[src/rtl/spi_target_rx_if.sv]
// SPI pin and fabric-side handshake bundle for spi_target_rx.
// The slave modport is the target engine; master is its environment.
interface spi_target_rx_if;
    logic       spi_sclk;
    logic       spi_cs_n;
    logic       spi_mosi;
    logic       spi_miso;
    logic [7:0] rx_data;
    logic       rx_valid;
    logic       rx_ready;
    logic [7:0] tx_data;
    logic       tx_load;
    logic       tx_pending;
    logic       overrun;
    logic       frame_err;
    logic       active;

    modport slave (
        input  spi_sclk, spi_cs_n, spi_mosi, rx_ready, tx_data, tx_load,
        output spi_miso, rx_data, rx_valid, tx_pending, overrun, frame_err, active
    );

    modport master (
        output spi_sclk, spi_cs_n, spi_mosi, rx_ready, tx_data, tx_load,
        input  spi_miso, rx_data, rx_valid, tx_pending, overrun, frame_err, active
    );
endinterface

[src/rtl/spi_target_rx.sv]
// SPI mode-0 target: oversampled pins, RX byte FIFO with valid/ready, one-deep TX reply buffer.
// Everything runs in the clk domain; SPI inputs pass through SYNC_STAGES synchronizer flops.
module spi_target_rx #(
    parameter int unsigned FIFO_DEPTH  = 4,
    parameter int unsigned SYNC_STAGES = 2
) (
    input logic            clk,
    input logic            rst,
    spi_target_rx_if.slave bus
);
    localparam int unsigned PtrW = (FIFO_DEPTH > 1) ? $clog2(FIFO_DEPTH) : 1;
    localparam int unsigned CntW = $clog2(FIFO_DEPTH + 1);
    localparam logic [CntW-1:0] CntFull = CntW'(FIFO_DEPTH);

    typedef enum logic [0:0] {StIdle, StShift} state_e;

    // Input synchronizers plus one registered copy for edge detection.
    logic [SYNC_STAGES-1:0] sclk_sync_q, cs_sync_q, mosi_sync_q;
    logic                   sclk_prev_q, cs_prev_q;
    logic                   sclk_s, cs_s, mosi_s;
    logic                   sclk_rise, sclk_fall, cs_fall, cs_rise;

    always_ff @(posedge clk or posedge rst) begin
        if (rst) begin
            sclk_sync_q <= '0;
            cs_sync_q   <= '1;
            mosi_sync_q <= '0;
            sclk_prev_q <= 1'b0;
            cs_prev_q   <= 1'b1;
        end else begin
            sclk_sync_q <= {sclk_sync_q[SYNC_STAGES-2:0], bus.spi_sclk};
            cs_sync_q   <= {cs_sync_q[SYNC_STAGES-2:0], bus.spi_cs_n};
            mosi_sync_q <= {mosi_sync_q[SYNC_STAGES-2:0], bus.spi_mosi};
            sclk_prev_q <= sclk_s;
            cs_prev_q   <= cs_s;
        end
    end

    assign sclk_s    = sclk_sync_q[SYNC_STAGES-1];
    assign cs_s      = cs_sync_q[SYNC_STAGES-1];
    assign mosi_s    = mosi_sync_q[SYNC_STAGES-1];
    assign sclk_rise = sclk_s & ~sclk_prev_q;
    assign sclk_fall = ~sclk_s & sclk_prev_q;
    assign cs_fall   = ~cs_s & cs_prev_q;
    assign cs_rise   = cs_s & ~cs_prev_q;

    // Frame FSM.
    state_e state_q, state_d;
    logic   in_shift, shift_en, fall_en, abort;

    always_ff @(posedge clk or posedge rst) begin
        if (rst) state_q <= StIdle;
        else     state_q <= state_d;
    end

    always_comb begin
        state_d = state_q;
        case (state_q)
            StIdle:  if (cs_fall) state_d = StShift;
            StShift: if (cs_rise) state_d = StIdle;
        endcase
    end

    logic [2:0] bit_cnt_q, bit_cnt_d;

    // A CS rise in the same cycle as an SCLK rise suppresses the SCLK edge.
    always_comb begin
        in_shift = (state_q == StShift);
        shift_en = in_shift & sclk_rise & ~cs_rise;
        fall_en  = in_shift & sclk_fall;
        abort    = in_shift & cs_rise & (bit_cnt_q != 3'd0);
    end

    // Byte framing and TX shifter.
    logic [7:0] rx_shift_q, rx_shift_d;
    logic [7:0] tx_shift_q, tx_shift_d;
    logic [7:0] tx_buf_q, tx_buf_d;
    logic       tx_pending_q, tx_pending_d;
    logic       byte_done, reload;
    logic [7:0] push_byte;

    assign byte_done = shift_en & (bit_cnt_q == 3'd7);
    assign push_byte = {rx_shift_q[6:0], mosi_s};
    assign reload    = cs_fall | byte_done;

    always_comb begin
        bit_cnt_d  = bit_cnt_q;
        rx_shift_d = rx_shift_q;
        if (cs_fall) begin
            bit_cnt_d  = 3'd0;
            rx_shift_d = 8'h00;
        end else if (shift_en) begin
            bit_cnt_d  = bit_cnt_q + 3'd1;
            rx_shift_d = push_byte;
        end
    end

    // The first falling edge of a byte must not shift so the MSB holds for the first sample.
    always_comb begin
        tx_shift_d   = tx_shift_q;
        tx_buf_d     = tx_buf_q;
        tx_pending_d = tx_pending_q;
        if (reload) begin
            tx_shift_d   = tx_pending_q ? tx_buf_q : 8'hFF;
            tx_pending_d = 1'b0;
        end else if (fall_en && (bit_cnt_q != 3'd0)) begin
            tx_shift_d = {tx_shift_q[6:0], 1'b0};
        end
        if (bus.tx_load) begin
            tx_buf_d     = bus.tx_data;
            tx_pending_d = 1'b1;
        end
    end

    // RX FIFO.
    logic [7:0]      mem_q [FIFO_DEPTH];
    logic [PtrW-1:0] wptr_q, wptr_d, rptr_q, rptr_d;
    logic [CntW-1:0] count_q, count_d;
    logic            pop, push_ok, overrun_d, overrun_q, frame_err_q;

    assign pop       = (count_q != '0) & bus.rx_ready;
    assign push_ok   = byte_done & ((count_q != CntFull) | pop);
    assign overrun_d = byte_done & ~push_ok;

    always_comb begin
        wptr_d  = push_ok ? wptr_q + PtrW'(1) : wptr_q;
        rptr_d  = pop ? rptr_q + PtrW'(1) : rptr_q;
        count_d = count_q;
        case ({push_ok, pop})
            2'b10:   count_d = count_q + CntW'(1);
            2'b01:   count_d = count_q - CntW'(1);
            default: count_d = count_q;
        endcase
    end

    always_ff @(posedge clk or posedge rst) begin
        if (rst) begin
            bit_cnt_q    <= 3'd0;
            rx_shift_q   <= 8'h00;
            tx_shift_q   <= 8'hFF;
            tx_buf_q     <= 8'h00;
            tx_pending_q <= 1'b0;
            wptr_q       <= '0;
            rptr_q       <= '0;
            count_q      <= '0;
            overrun_q    <= 1'b0;
            frame_err_q  <= 1'b0;
            for (int i = 0; i < int'(FIFO_DEPTH); i++) mem_q[i] <= 8'h00;
        end else begin
            bit_cnt_q    <= bit_cnt_d;
            rx_shift_q   <= rx_shift_d;
            tx_shift_q   <= tx_shift_d;
            tx_buf_q     <= tx_buf_d;
            tx_pending_q <= tx_pending_d;
            wptr_q       <= wptr_d;
            rptr_q       <= rptr_d;
            count_q      <= count_d;
            overrun_q    <= overrun_d;
            frame_err_q  <= abort;
            if (push_ok) mem_q[wptr_q] <= push_byte;
        end
    end

    assign bus.spi_miso   = in_shift & tx_shift_q[7];
    assign bus.rx_data    = mem_q[rptr_q];
    assign bus.rx_valid   = (count_q != '0);
    assign bus.tx_pending = tx_pending_q;
    assign bus.overrun    = overrun_q;
    assign bus.frame_err  = frame_err_q;
    assign bus.active     = in_shift;
endmodule

[src/flat_wrapper.sv]
// flat-port wrapper written by rule: the top's interface ports become plain ports
module spi_target_rx_flat 
#(
    parameter int unsigned FIFO_DEPTH  = 4,
    parameter int unsigned SYNC_STAGES = 2
)
  (clk, rst, bus_spi_sclk, bus_spi_cs_n, bus_spi_mosi, bus_rx_ready, bus_tx_data, bus_tx_load, bus_spi_miso, bus_rx_data, bus_rx_valid, bus_tx_pending, bus_overrun, bus_frame_err, bus_active);
  spi_target_rx_if bus_i ();
  input logic clk;
  input logic rst;
  input wire logic [$bits(bus_i.spi_sclk)-1:0] bus_spi_sclk;
  input wire logic [$bits(bus_i.spi_cs_n)-1:0] bus_spi_cs_n;
  input wire logic [$bits(bus_i.spi_mosi)-1:0] bus_spi_mosi;
  input wire logic [$bits(bus_i.rx_ready)-1:0] bus_rx_ready;
  input wire logic [$bits(bus_i.tx_data)-1:0] bus_tx_data;
  input wire logic [$bits(bus_i.tx_load)-1:0] bus_tx_load;
  output wire logic [$bits(bus_i.spi_miso)-1:0] bus_spi_miso;
  output wire logic [$bits(bus_i.rx_data)-1:0] bus_rx_data;
  output wire logic [$bits(bus_i.rx_valid)-1:0] bus_rx_valid;
  output wire logic [$bits(bus_i.tx_pending)-1:0] bus_tx_pending;
  output wire logic [$bits(bus_i.overrun)-1:0] bus_overrun;
  output wire logic [$bits(bus_i.frame_err)-1:0] bus_frame_err;
  output wire logic [$bits(bus_i.active)-1:0] bus_active;
  assign bus_i.spi_sclk = bus_spi_sclk;
  assign bus_i.spi_cs_n = bus_spi_cs_n;
  assign bus_i.spi_mosi = bus_spi_mosi;
  assign bus_i.rx_ready = bus_rx_ready;
  assign bus_i.tx_data = bus_tx_data;
  assign bus_i.tx_load = bus_tx_load;
  assign bus_spi_miso = bus_i.spi_miso;
  assign bus_rx_data = bus_i.rx_data;
  assign bus_rx_valid = bus_i.rx_valid;
  assign bus_tx_pending = bus_i.tx_pending;
  assign bus_overrun = bus_i.overrun;
  assign bus_frame_err = bus_i.frame_err;
  assign bus_active = bus_i.active;
  spi_target_rx #(.FIFO_DEPTH(FIFO_DEPTH), .SYNC_STAGES(SYNC_STAGES)) u_core (.clk(clk), .rst(rst), .bus(bus_i));
endmodule
[config.mk]
export PLATFORM = ihp-sg13g2
export DESIGN_NAME = spi_target_rx_flat
export DESIGN_NICKNAME = d
export VERILOG_FILES = /design/src/rtl/spi_target_rx_if.sv /design/src/rtl/spi_target_rx.sv /design/src/flat_wrapper.sv
export SDC_FILE = /design/constraint.sdc
export NUM_CORES = 1
export LEC_CHECK = 0
export BUFFER_PORTS_ARGS = -buffer_cell sg13g2_buf_2
export CORE_MARGIN = 20
export CORE_UTILIZATION = 40
export CTS_CLUSTER_DIAMETER = 50
export DETAILED_ROUTE_END_ITERATION = 16
export GPL_ROUTABILITY_DRIVEN = 0
export MAX_ROUTING_LAYER = Metal4
export SYNTH_ARGS = -nofsm -noshare
export SYNTH_HDL_FRONTEND = slang
export SYNTH_SLANG_ARGS = --single-unit
[constraint.sdc]
create_clock -name clk -period 2.6 [get_ports clk]
set_clock_uncertainty 0.2 [all_clocks]
set_input_delay 0.26 -clock clk [delete_from_list [all_inputs] [get_ports clk]]
set_output_delay 0.26 -clock clk [all_outputs]
set_load 0.01 [all_outputs]
==> metrics.cfg, run 1 <==
[status]
status=finished with violations
violations=max-fanout violations

[clock_tree]
clk_latency_ns=0.33
cts_resized=0
cts_root_buf=buf_4
h-tree-depth=4
cts_tree=built
numCtsBuffers=17
cts.sinks=77
clk_pin_slew_ns=0.03
cts_setup_buffers=0
clk_path_buf_depth=2

[global_route]
antenna_found_initial=0
grt_use_total_pct=6.493
grt_pass1_vias=2192
grt_first_pass_wirelength_um=13680
grt_max_degree=17
overflow=0

[worst_hold_path]
worstHoldPathType=reg -> reg
hold_path_depth=0

[die]
ios=29
placement_rows=31
die_y_um=162.8
fp.coreArea_um2=14340
fp.dieW_um=162.8
well_tap_count=0
start_util_pct=42.05
die_area_um2=26500

[setup_path]
startpoint_type=register
crit_arrival_ns=1.85
critPathCaptureType=register
required_ns=2.61
cp_max_fo=8
rrSetupSlack_ns=0.77
worstSetupPathType=reg -> reg
reg2reg_depth=5

[placement]
dp.cells=289
pre_cts_ws_ns=0.7228
portBuffers=28
dp_hpwl_um=6010

[timing]
rsz0062_at_grt=no
final.period_utilization_pct=70.43
fmax_mhz=546.1
fin_crit_ns=1.831
tns_ns=0
drv_fanout=1
setup_ws_ns=0.7687
hold_viol_final=0
slew_headroom_pct=77.38
worstMarginPinSlew_ns=0.5673
drv_slew=0
setup_violations=0

[power_and_ir_drop]
vdd_drop_max_uv=7816
power_density_nw_per_um2=406.0
p_leak_nw=505.6

[layout]
n_antenna_cell=0
final_core_util_pct=48.84
layout.cells.most_common=dfrbpq_1
final_cell_mix=dfrbpq_1 (77), mux2_1 (47), buf_2 (28), nand2_1 (25), buf_1 (23)
fillers=777
final_nets=338
drive_gt1_share_pct=15.74
final_cells=324
areaGrowthSynthToFinish_pct=16.16

[logic_synthesis]
netlist_area_um2=6031
yosysUniqueCellTypes=26
syn-instance-count=250
ys_seq_elements=77
avgSynthCellArea_um2=24.12
synth_seq_area_share_pct=62.55
ys_warn_count=1
syn-num-nets=265

[detailed_routing]
first_pass_iters=4
drc=0
routed_wl_um=8553
drtIter0Drc=118
postRouteAntennaNets=0
routedWlPerCell_um=26.40
drt-vias-per-instance=6.136
dr_total_vias=1988

[run]
cap_violations=0

cells in the mapped netlist (all sizes together):
| cell type | number | area share [%] |
|---|---|---|
| and3 | 3 | 0.63 |
| nand4 | 1 | 0.18 |
| buf | 12 | 1.7 |
| xor2 | 3 | 0.72 |
| nand2 | 25 | 3.0 |
| mux2 | 47 | 14 |
| dfrbpq | 77 | 63 |
| nor2 | 7 | 0.84 |
| xnor2 | 4 | 0.96 |
| nand2b | 10 | 1.6 |
| nor3 | 4 | 0.60 |
| a221oi | 1 | 0.24 |
| nor2b | 5 | 0.93 |
| a21o | 2 | 0.42 |
| nor4 | 2 | 0.72 |
| a21oi | 9 | 1.4 |
| and2 | 2 | 0.30 |
| inv | 7 | 0.63 |
| o21ai | 13 | 2.0 |
| nand3b | 5 | 1.1 |
| nand3 | 3 | 0.45 |
| mux4 | 8 | 5.1 |
final cells by class:
cell class | instances | area (µm²) | area share [%]
Inverter | 7 | 38.10 | 0.5439
Clock inverter | 3 | 16.33 | 0.2331
Multi-Input combinational cell | 154 | 2121 | 30.28
Timing Repair Buffer | 66 | 665.9 | 9.505
Clock buffer | 17 | 391.9 | 5.594
Sequential cell | 77 | 3772 | 53.85
layer usage:
| layer | vias to the layer above | track usage, % | routed length, µm |
|---|---|---|---|
| Metal3 | 8 | 7.485 | 3824 |
| Metal5 | - | - | 0 |
| Metal1 | 1103 | - | - |
| Metal4 | 0 | 0 | 53 |
| Metal2 | 877 | 11.69 | 4675 |
metrics by stage:
stage	hold slack, ns	instance area (µm²)	power [mW]
floorplan	-0.01642	6031	2.018
global placement	-0.01364	6352	2.082
global route	0.01792	7005	2.932
finish	0.005994	7005	2.845
detailed placement	-0.01002	6352	2.085
CTS	0.01058	7005	2.865
worst max-delay path, stage by stage, from the launching register on:
cell and delay, ns:
dfrbpq_1 0.22, and3_1 0.14, nand4_1 0.22, nor2b_2 0.17
nand3b_1 0.52, mux2_1 0.24
worst paths after layout:
kind	from	end
min	u_core.sclk_sync_q[0]	u_core.sclk_sync_q[1]
min in group asynchronous	rst	u_core.tx_shift_q[7]
max in group asynchronous	rst	u_core.mem_q[17]
max reg2reg	u_core.bit_cnt_q[0]	u_core.mem_q[15]
min reg2reg	u_core.sclk_sync_q[0]	u_core.sclk_sync_q[1]
max	u_core.bit_cnt_q[0]	u_core.mem_q[15]
registers in the layout, indices dropped and copies added (netlist names), 2 cells and up:
name / flops
u_core.sclk_sync_q: 2
u_core.mosi_sync_q: 2
u_core.cs_sync_q: 2
u_core.rx_shift_q: 7
u_core.wptr_q: 2
u_core.tx_shift_q: 8
u_core.mem_q: 32
u_core.tx_buf_q: 8
u_core.bit_cnt_q: 3
u_core.count_q: 3
u_core.rptr_q: 2
report_power, final:
group          internal (mW)  switching (mW)
Clock                  0.467           0.295
Sequential              1.70          0.0410
Combinational          0.220           0.125
logic make-up after synthesis:
family,synth area share (%)
AOI/OAI and AO/OA,3.971
xor gates and xnor gates,1.685
buffers and inverters,2.286
DFF,62.55
muxes,19.19
and+or+nand+nor,10.32
what timing repair did:
item / 4_1_cts / 5_1_grt
setup endpoints to repair: 0 / 0
hold buffers: 15 / 0
endpoints found under the hold margin: 15 / 0
No activity file was read; power rests on OpenSTA's default activity.
==> run 2, diff against run 1 <==
Clock period 2.6 ns to 1.8 ns, I/O delays scaled along.
==> run 2 against run 1 <==
  * The flow still finishes with violations (max-fanout violations)
  * Worst hold slack worse by 0.0049 ns
  * Global-route usage is 0.14 points higher
  * Critical path depth stayed put
  * Combinational power is 43% higher
  * Utilization is 0.33 points higher
  * Register-to-register slack worse by 0.51 ns
  * Power is 44% higher
  * Wire length is 1.6% higher
  * First-iteration DRC count is 37% lower
  * Sequential share of layout area is 0.36 points lower
  * Critical endpoint is now u_core.mem_q[24]
  * Clock power is 44% higher
==> metrics.cfg, run 2 (synthesized netlist as in run 1, its figures left out) <==
[status]
status=finished with violations  ; unchanged
violations=max-fanout violations  ; unchanged

[layout]
areaGrowthSynthToFinish_pct=16.94  ; was 16.16%
top_regs=u_core.mem_q: 32 flops, u_core.tx_buf_q: 8 flops, u_core.tx_shift_q: 8 flops  ; unchanged
layout.cells.most_common=dfrbpq_1  ; unchanged
top_register=u_core.mem_q  ; unchanged
final_nets=342  ; was 338
n_antenna_cell=0  ; unchanged
drive_gt1_share_pct=17.07  ; was 15.74%
largest_reg_flops=32  ; unchanged
final_cell_mix=dfrbpq_1 (77), mux2_1 (47), buf_2 (32), nand2_1 (25), buf_1 (22)  ; was dfrbpq_1 (77), mux2_1 (47), buf_2 (28), nand2_1 (25), buf_1 (23)
design_area_um2=7053  ; was 7005 µm²

[run]
cap_violations=0  ; unchanged

[setup_path]
startpoint_type=register  ; unchanged
crit_path_cell_trace=and3_1 > nand4_1 > nor4_2 > buf_1 > mux2_1  ; was and3_1 > nand4_1 > nor2b_2 > nand3b_1 > mux2_1
worstSetupPathType=reg -> reg  ; unchanged
cp_max_fo=8  ; unchanged
max_stage_delay_ns=0.26  ; was 0.52 ns
crit_slowest_cell=buf_1  ; was nand3b_1
required_ns=1.82  ; was 2.61 ns
crit_arrival_ns=1.56  ; was 1.85 ns
critPathCaptureType=register  ; unchanged
rrSetupSlack_ns=0.26  ; was 0.77 ns

[clock_tree]
cts_setup_buffers=0  ; unchanged
numCtsBuffers=17  ; unchanged
clk_path_buf_depth=2  ; unchanged
clk_pin_slew_ns=0.03  ; about the same
cts_tree=built  ; unchanged
clk_latency_ns=0.33  ; about the same
h-tree-depth=4  ; unchanged
cts.sinks=77  ; unchanged
cts_root_buf=buf_4  ; unchanged

[detailed_routing]
postRouteAntennaNets=0  ; unchanged
drtIter0Drc=74  ; was 118
first_pass_iters=4  ; unchanged
routedWlPerCell_um=26.51  ; was 26.40 µm
metal2Wirelength_um=4621  ; was 4675 µm
dr_total_vias=2026  ; was 1,988
drc=0  ; unchanged
route.metal4.wl_um=105  ; was 53 µm
routed_wl_um=8694  ; was 8553 µm
dr_wl_metal3_um=3967  ; was 3824 µm
drt-vias-per-instance=6.177  ; was 6.136

[power_and_ir_drop]
power.total_mw=4.109  ; was 2.845 mW
vdd_drop_max_uv=9684  ; was 7816 µV
pwr-share-seq_pct=61.1  ; about the same
power_frac_clock_pct=26.8  ; about the same
p_sw_share_pct=16.25  ; was 16.24%
power_density_nw_per_um2=582.6  ; was 406.0 nW/µm²
combPwrFrac_pct=12.0  ; was 12.1%
switching_power_mw=0.6679  ; was 0.4618 mW
p_leak_nw=506.6  ; was 505.6 nW
internal_power_mw=3.440  ; was 2.382 mW

[timing]
slew_headroom_pct=81.04  ; was 77.38%
drv_slew=0  ; unchanged
fmax_mhz=647.5  ; was 546.1 MHz
rsz0062_at_grt=no  ; unchanged
setup_ws_ns=0.2556  ; was 0.7687 ns
hold_viol_final=0  ; unchanged
worstMarginPinSlew_ns=0.4754  ; was 0.5673 ns
tns_ns=0  ; unchanged
final.period_utilization_pct=85.80  ; was 70.43%
fin_crit_ns=1.544  ; was 1.831 ns
setup_violations=0  ; unchanged
drv_fanout=1  ; unchanged

[die]
die_area_um2=26500  ; unchanged
fp.dieW_um=162.8  ; unchanged
die_y_um=162.8  ; unchanged
placement_rows=31  ; unchanged
fp.coreArea_um2=14340  ; unchanged
start_util_pct=42.05  ; unchanged
ios=29  ; unchanged
well_tap_count=0  ; unchanged

[global_route]
grt_use_total_pct=6.629  ; was 6.493%
grt_max_degree=17  ; unchanged
grt_pass1_vias=2262  ; was 2,192
grt_first_pass_wirelength_um=13970  ; was 13,680 µm
overflow=0  ; unchanged
antenna_found_initial=0  ; unchanged

[worst_hold_path]
worstHoldPathType=reg -> reg  ; unchanged

[placement]
dp_hpwl_um=6206  ; was 6010 µm
portBuffers=28  ; unchanged
place_area_um2=6383  ; was 6352 µm²
pre_cts_ws_ns=0.2471  ; was 0.7228 ns

==> run 2: cell count changes in the layout (fill, tap and decap cells not counted) <==
cell           delta
buf_1             -1
dlygate4sd3_1     +1
inv_1             -1
buf_2             +4
inv_2             +1
==> run 2: critical path: cells and delay by family (launching register included) <==
kind | cells | cell delay [ns]
AND/OR/NAND/NOR | 3 | 0.53
multiplexers | 1 | 0.22
buffers and inverters | 1 | 0.26
flip-flops | 1 | 0.22
==> run 2: power by group through the flow <==
stage	logic [mW]	clock network [mW]	registers, mW
after global placement	0.471	0	2.53
after detailed placement	0.474	0	2.54
after CTS	0.499	1.13	2.51
after floorplan	0.402	0	2.51
after global routing	0.529	1.19	2.52
final	0.494	1.10	2.51
==> run 2: final timing paths <==
kind / from / to / depth (start not counted)
max: u_core.bit_cnt_q[0] / u_core.mem_q[24] / 5
min: u_core.sclk_sync_q[0] / u_core.sclk_sync_q[1] / 0
max reg2reg: u_core.bit_cnt_q[0] / u_core.mem_q[24] / 5
min reg2reg: u_core.sclk_sync_q[0] / u_core.sclk_sync_q[1] / 0
max in group asynchronous: rst / u_core.bus.frame_err / 5
min in group asynchronous: rst / u_core.tx_buf_q[0] / 3
==> run 2: through the flow <==
stage	instances	hold WS, ns	utilization (%)
floorplan	250	-0.01642	-
global placement	292	-0.01531	44.50
detailed placement	292	-0.01523	44.50
CTS	328	0.004100	49.17
global route	328	0.008501	49.17
finish	328	0.001113	49.17
==> run 2: final cells by class <==
type                    count  area, µm²
clock buffers              17      391.9
clock inverters             3      16.33
fillers                   767       7290
inverters                   7      39.92
multi-input cells         154       2121
flip-flops and latches     77       3772
repair buffers             70      711.2
==> run 2: routing by layer <==
| metal | up-vias | track usage [%] | part of all wire [%] |
|---|---|---|---|
| Metal3 | 20 | 7.724 | 46 |
| Metal2 | 904 | 11.83 | 53 |
| Metal1 | 1102 | - | - |
| Metal5 | - | - | 0 |
| Metal4 | 0 | 0 | 1.2 |
==> run 2: repair_timing <==
| action | CTS | global route |
|---|---|---|
| resized for setup | 0 | 0 |
| hold buffers | 16 | 0 |
| endpoints found under the hold margin | 20 | 0 |
| endpoints found under the setup margin | 0 | 0 |
==> run 3, diff against run 2 <==
Settings changed: CTS_BUF_LIST from default to sg13g2_buf_4 sg13g2_buf_8, GPL_ROUTABILITY_DRIVEN 0 to default, PLACE_DENSITY from default to 0.56.
==> run 3 against run 2 <==
  * Non-clock buffer count increased by 7
  * The run ends with negative hold slack, max-fanout violations unresolved
  * Sequential power about the same
  * Combinational power about the same
  * Critical endpoint is now u_core.mem_q[25]
  * Register-to-register slack got worse by 0.03 ns
  * Via count unchanged
  * First-iteration DRC count increased by 24%
==> metrics.cfg, run 3 (synthesized netlist as in run 1, its figures left out) <==
[detailed_routing]
drc=0  ; unchanged
metal2Wirelength_um=4854  ; was 4621 µm
postRouteAntennaNets=0  ; unchanged
dr_wl_metal3_um=4156  ; was 3967 µm
drt-vias-per-instance=6.048  ; was 6.177
first_pass_iters=4  ; unchanged
drtIter0Drc=92  ; was 74
dr_total_vias=2026  ; unchanged
routedWlPerCell_um=27.01  ; was 26.51 µm
route.metal4.wl_um=36  ; was 105 µm
routed_wl_um=9047  ; was 8694 µm

[clock_tree]
clk_path_buf_depth=2  ; unchanged
cts_root_buf=buf_4  ; unchanged
clk_latency_ns=0.33  ; about the same
cts.sinks=77  ; unchanged
numCtsBuffers=17  ; unchanged
cts_tree=built  ; unchanged
clk_pin_slew_ns=0.03  ; about the same
cts_resized=0  ; unchanged
h-tree-depth=4  ; unchanged

[timing]
setup_violations=0  ; unchanged
drv_fanout=1  ; unchanged
fmax_mhz=633.7  ; was 647.5 MHz
drv_slew=0  ; unchanged
whs_ns=-0.001827  ; was 0.001113 ns
worstMarginPinSlew_ns=0.3195  ; was 0.4754 ns
fin_crit_ns=1.578  ; was 1.544 ns
tns_ns=0  ; unchanged
hold_viol_final=1  ; was 0
final.period_utilization_pct=87.67  ; was 85.80%
rsz0062_at_grt=no  ; unchanged
slew_headroom_pct=87.26  ; was 81.04%

[layout]
n_antenna_cell=0  ; unchanged
final_nets=349  ; was 342
fillers=782  ; was 767
drive_gt1_share_pct=15.82  ; was 17.07%
final_core_util_pct=49.49  ; was 49.17%
top_regs=u_core.mem_q: 32 flops, u_core.tx_buf_q: 8 flops, u_core.tx_shift_q: 8 flops  ; unchanged
design_area_um2=7098  ; was 7053 µm²
top_register=u_core.mem_q  ; unchanged
layout.cells.most_common=dfrbpq_1  ; unchanged
areaGrowthSynthToFinish_pct=17.69  ; was 16.94%
final_cells=335  ; was 328
largest_reg_flops=32  ; unchanged
final_cell_mix=dfrbpq_1 (77), mux2_1 (47), buf_1 (32), buf_2 (29), nand2_1 (25)  ; was dfrbpq_1 (77), mux2_1 (47), buf_2 (32), nand2_1 (25), buf_1 (22)

[power_and_ir_drop]
switching_power_mw=0.6747  ; was 0.6679 mW
p_leak_nw=498.9  ; was 506.6 nW
internal_power_mw=3.441  ; was 3.440 mW
vdd_drop_max_uv=6320  ; was 9684 µV
p_sw_share_pct=16.39  ; was 16.25%
pwr-share-seq_pct=61.1  ; about the same
power_frac_clock_pct=26.9  ; was 26.8%
power_density_nw_per_um2=579.9  ; was 582.6 nW/µm²
combPwrFrac_pct=12.0  ; about the same

[global_route]
antenna_found_initial=0  ; unchanged
grt_first_pass_wirelength_um=14720  ; was 13,970 µm
grt_max_degree=17  ; unchanged
grt_pass1_vias=2252  ; was 2,262
grt_use_total_pct=7.028  ; was 6.629%
grt_use_metal2_pct=12.66  ; was 11.83%
grtUsagemetal4_pct=0  ; unchanged
grt.busiest_layer=Metal2  ; unchanged
overflow=0  ; unchanged
grtUsagemetal3_pct=8.095  ; was 7.724%

[setup_path]
crit_slowest_cell=buf_1  ; unchanged
worstSetupPathType=reg -> reg  ; unchanged
critPathCaptureType=register  ; unchanged
max_stage_delay_ns=0.30  ; was 0.26 ns
crit_arrival_ns=1.59  ; was 1.56 ns
cp_max_fo=8  ; unchanged
critPathTopFamily=simple AND/OR/NAND/NOR gates  ; unchanged
crit_path_cell_trace=and3_1 > nand4_1 > nor4_2 > buf_1 > mux2_1  ; unchanged
required_ns=1.81  ; was 1.82 ns
startpoint_type=register  ; unchanged
critPathBufInv=1  ; unchanged

[die]
well_tap_count=0  ; unchanged
start_util_pct=42.05  ; unchanged
ios=29  ; unchanged
placement_rows=31  ; unchanged
die_area_um2=26500  ; unchanged
fp.coreArea_um2=14340  ; unchanged
fp.dieW_um=162.8  ; unchanged
die_y_um=162.8  ; unchanged

[status]
violations=negative hold slack, max-fanout violations  ; was max-fanout violations
status=finished with violations  ; unchanged

[placement]
dp.cells=299  ; was 292
dp_hpwl_um=6471  ; was 6206 µm
portBuffers=28  ; unchanged
place_area_um2=6428  ; was 6383 µm²
gp_congestion=0.6135

[run]
cap_violations=0  ; unchanged

[worst_hold_path]
worstHoldPathType=reg -> reg  ; unchanged

-- run 3: repair_timing --
action,CTS,global route
hold endpoints to repair,21,0
hold buffers,16,0
setup buffers,0,0
-- run 3: final timing paths --
path / startpoint / endpoint / slack, ns / depth (start not counted)
max reg2reg: u_core.bit_cnt_q[0] / u_core.mem_q[25] / 0.22 / 5
min reg2reg: u_core.sclk_sync_q[0] / u_core.sclk_sync_q[1] / -0.002 / 0
max in group asynchronous: rst / u_core.mem_q[6] / 0.59 / 5
min in group asynchronous: rst / u_core.cs_sync_q[1] / 0.25 / 3
max: u_core.bit_cnt_q[0] / u_core.mem_q[25] / 0.22 / 5
min: u_core.sclk_sync_q[0] / u_core.sclk_sync_q[1] / -0.002 / 0
-- run 3: stage by stage --
stage	setup WS (ns)	total power [mW]
2_1_floorplan	0.3536	2.911
3_3_place_gp	0.2359	3.015
3_5_place_dp	0.2254	3.015
4_1_cts	0.2072	4.146
5_1_grt	0.1150	4.247
6_report	0.2220	4.116
-- run 3: final cells by class --
class / instances / area, µm² / area share [%]
Clock buffer: 17 / 391.9 / 5.521
Clock inverter: 3 / 16.33 / 0.2301
Inverter: 7 / 39.92 / 0.5624
Multi-Input combinational cell: 154 / 2121 / 29.88
Sequential cell: 77 / 3772 / 53.14
Timing Repair Buffer: 77 / 756.6 / 10.66
-- run 3: per-layer routing --
layer,part of all wire [%],up-vias
Metal1,-,1118
Metal2,54,903
Metal3,46,5
Metal4,0.40,0
Metal5,0,-
-- run 3: power groups by stage --
stage          Sequential [mW]  Clock [mW]  Combinational (mW)
2_1_floorplan             2.51           0               0.402
3_3_place_gp              2.54           0               0.476
3_5_place_dp              2.54           0               0.474
4_1_cts                   2.52        1.13               0.499
5_1_grt                   2.53        1.19               0.530
6_report                  2.52        1.11               0.492
-- run 3: worst reg2reg max path, stage by stage, from the launching register on --
cell	delay, ns
dfrbpq_1	0.22
and3_1	0.14
nand4_1	0.21
nor4_2	0.15
buf_1	0.30
mux2_1	0.23
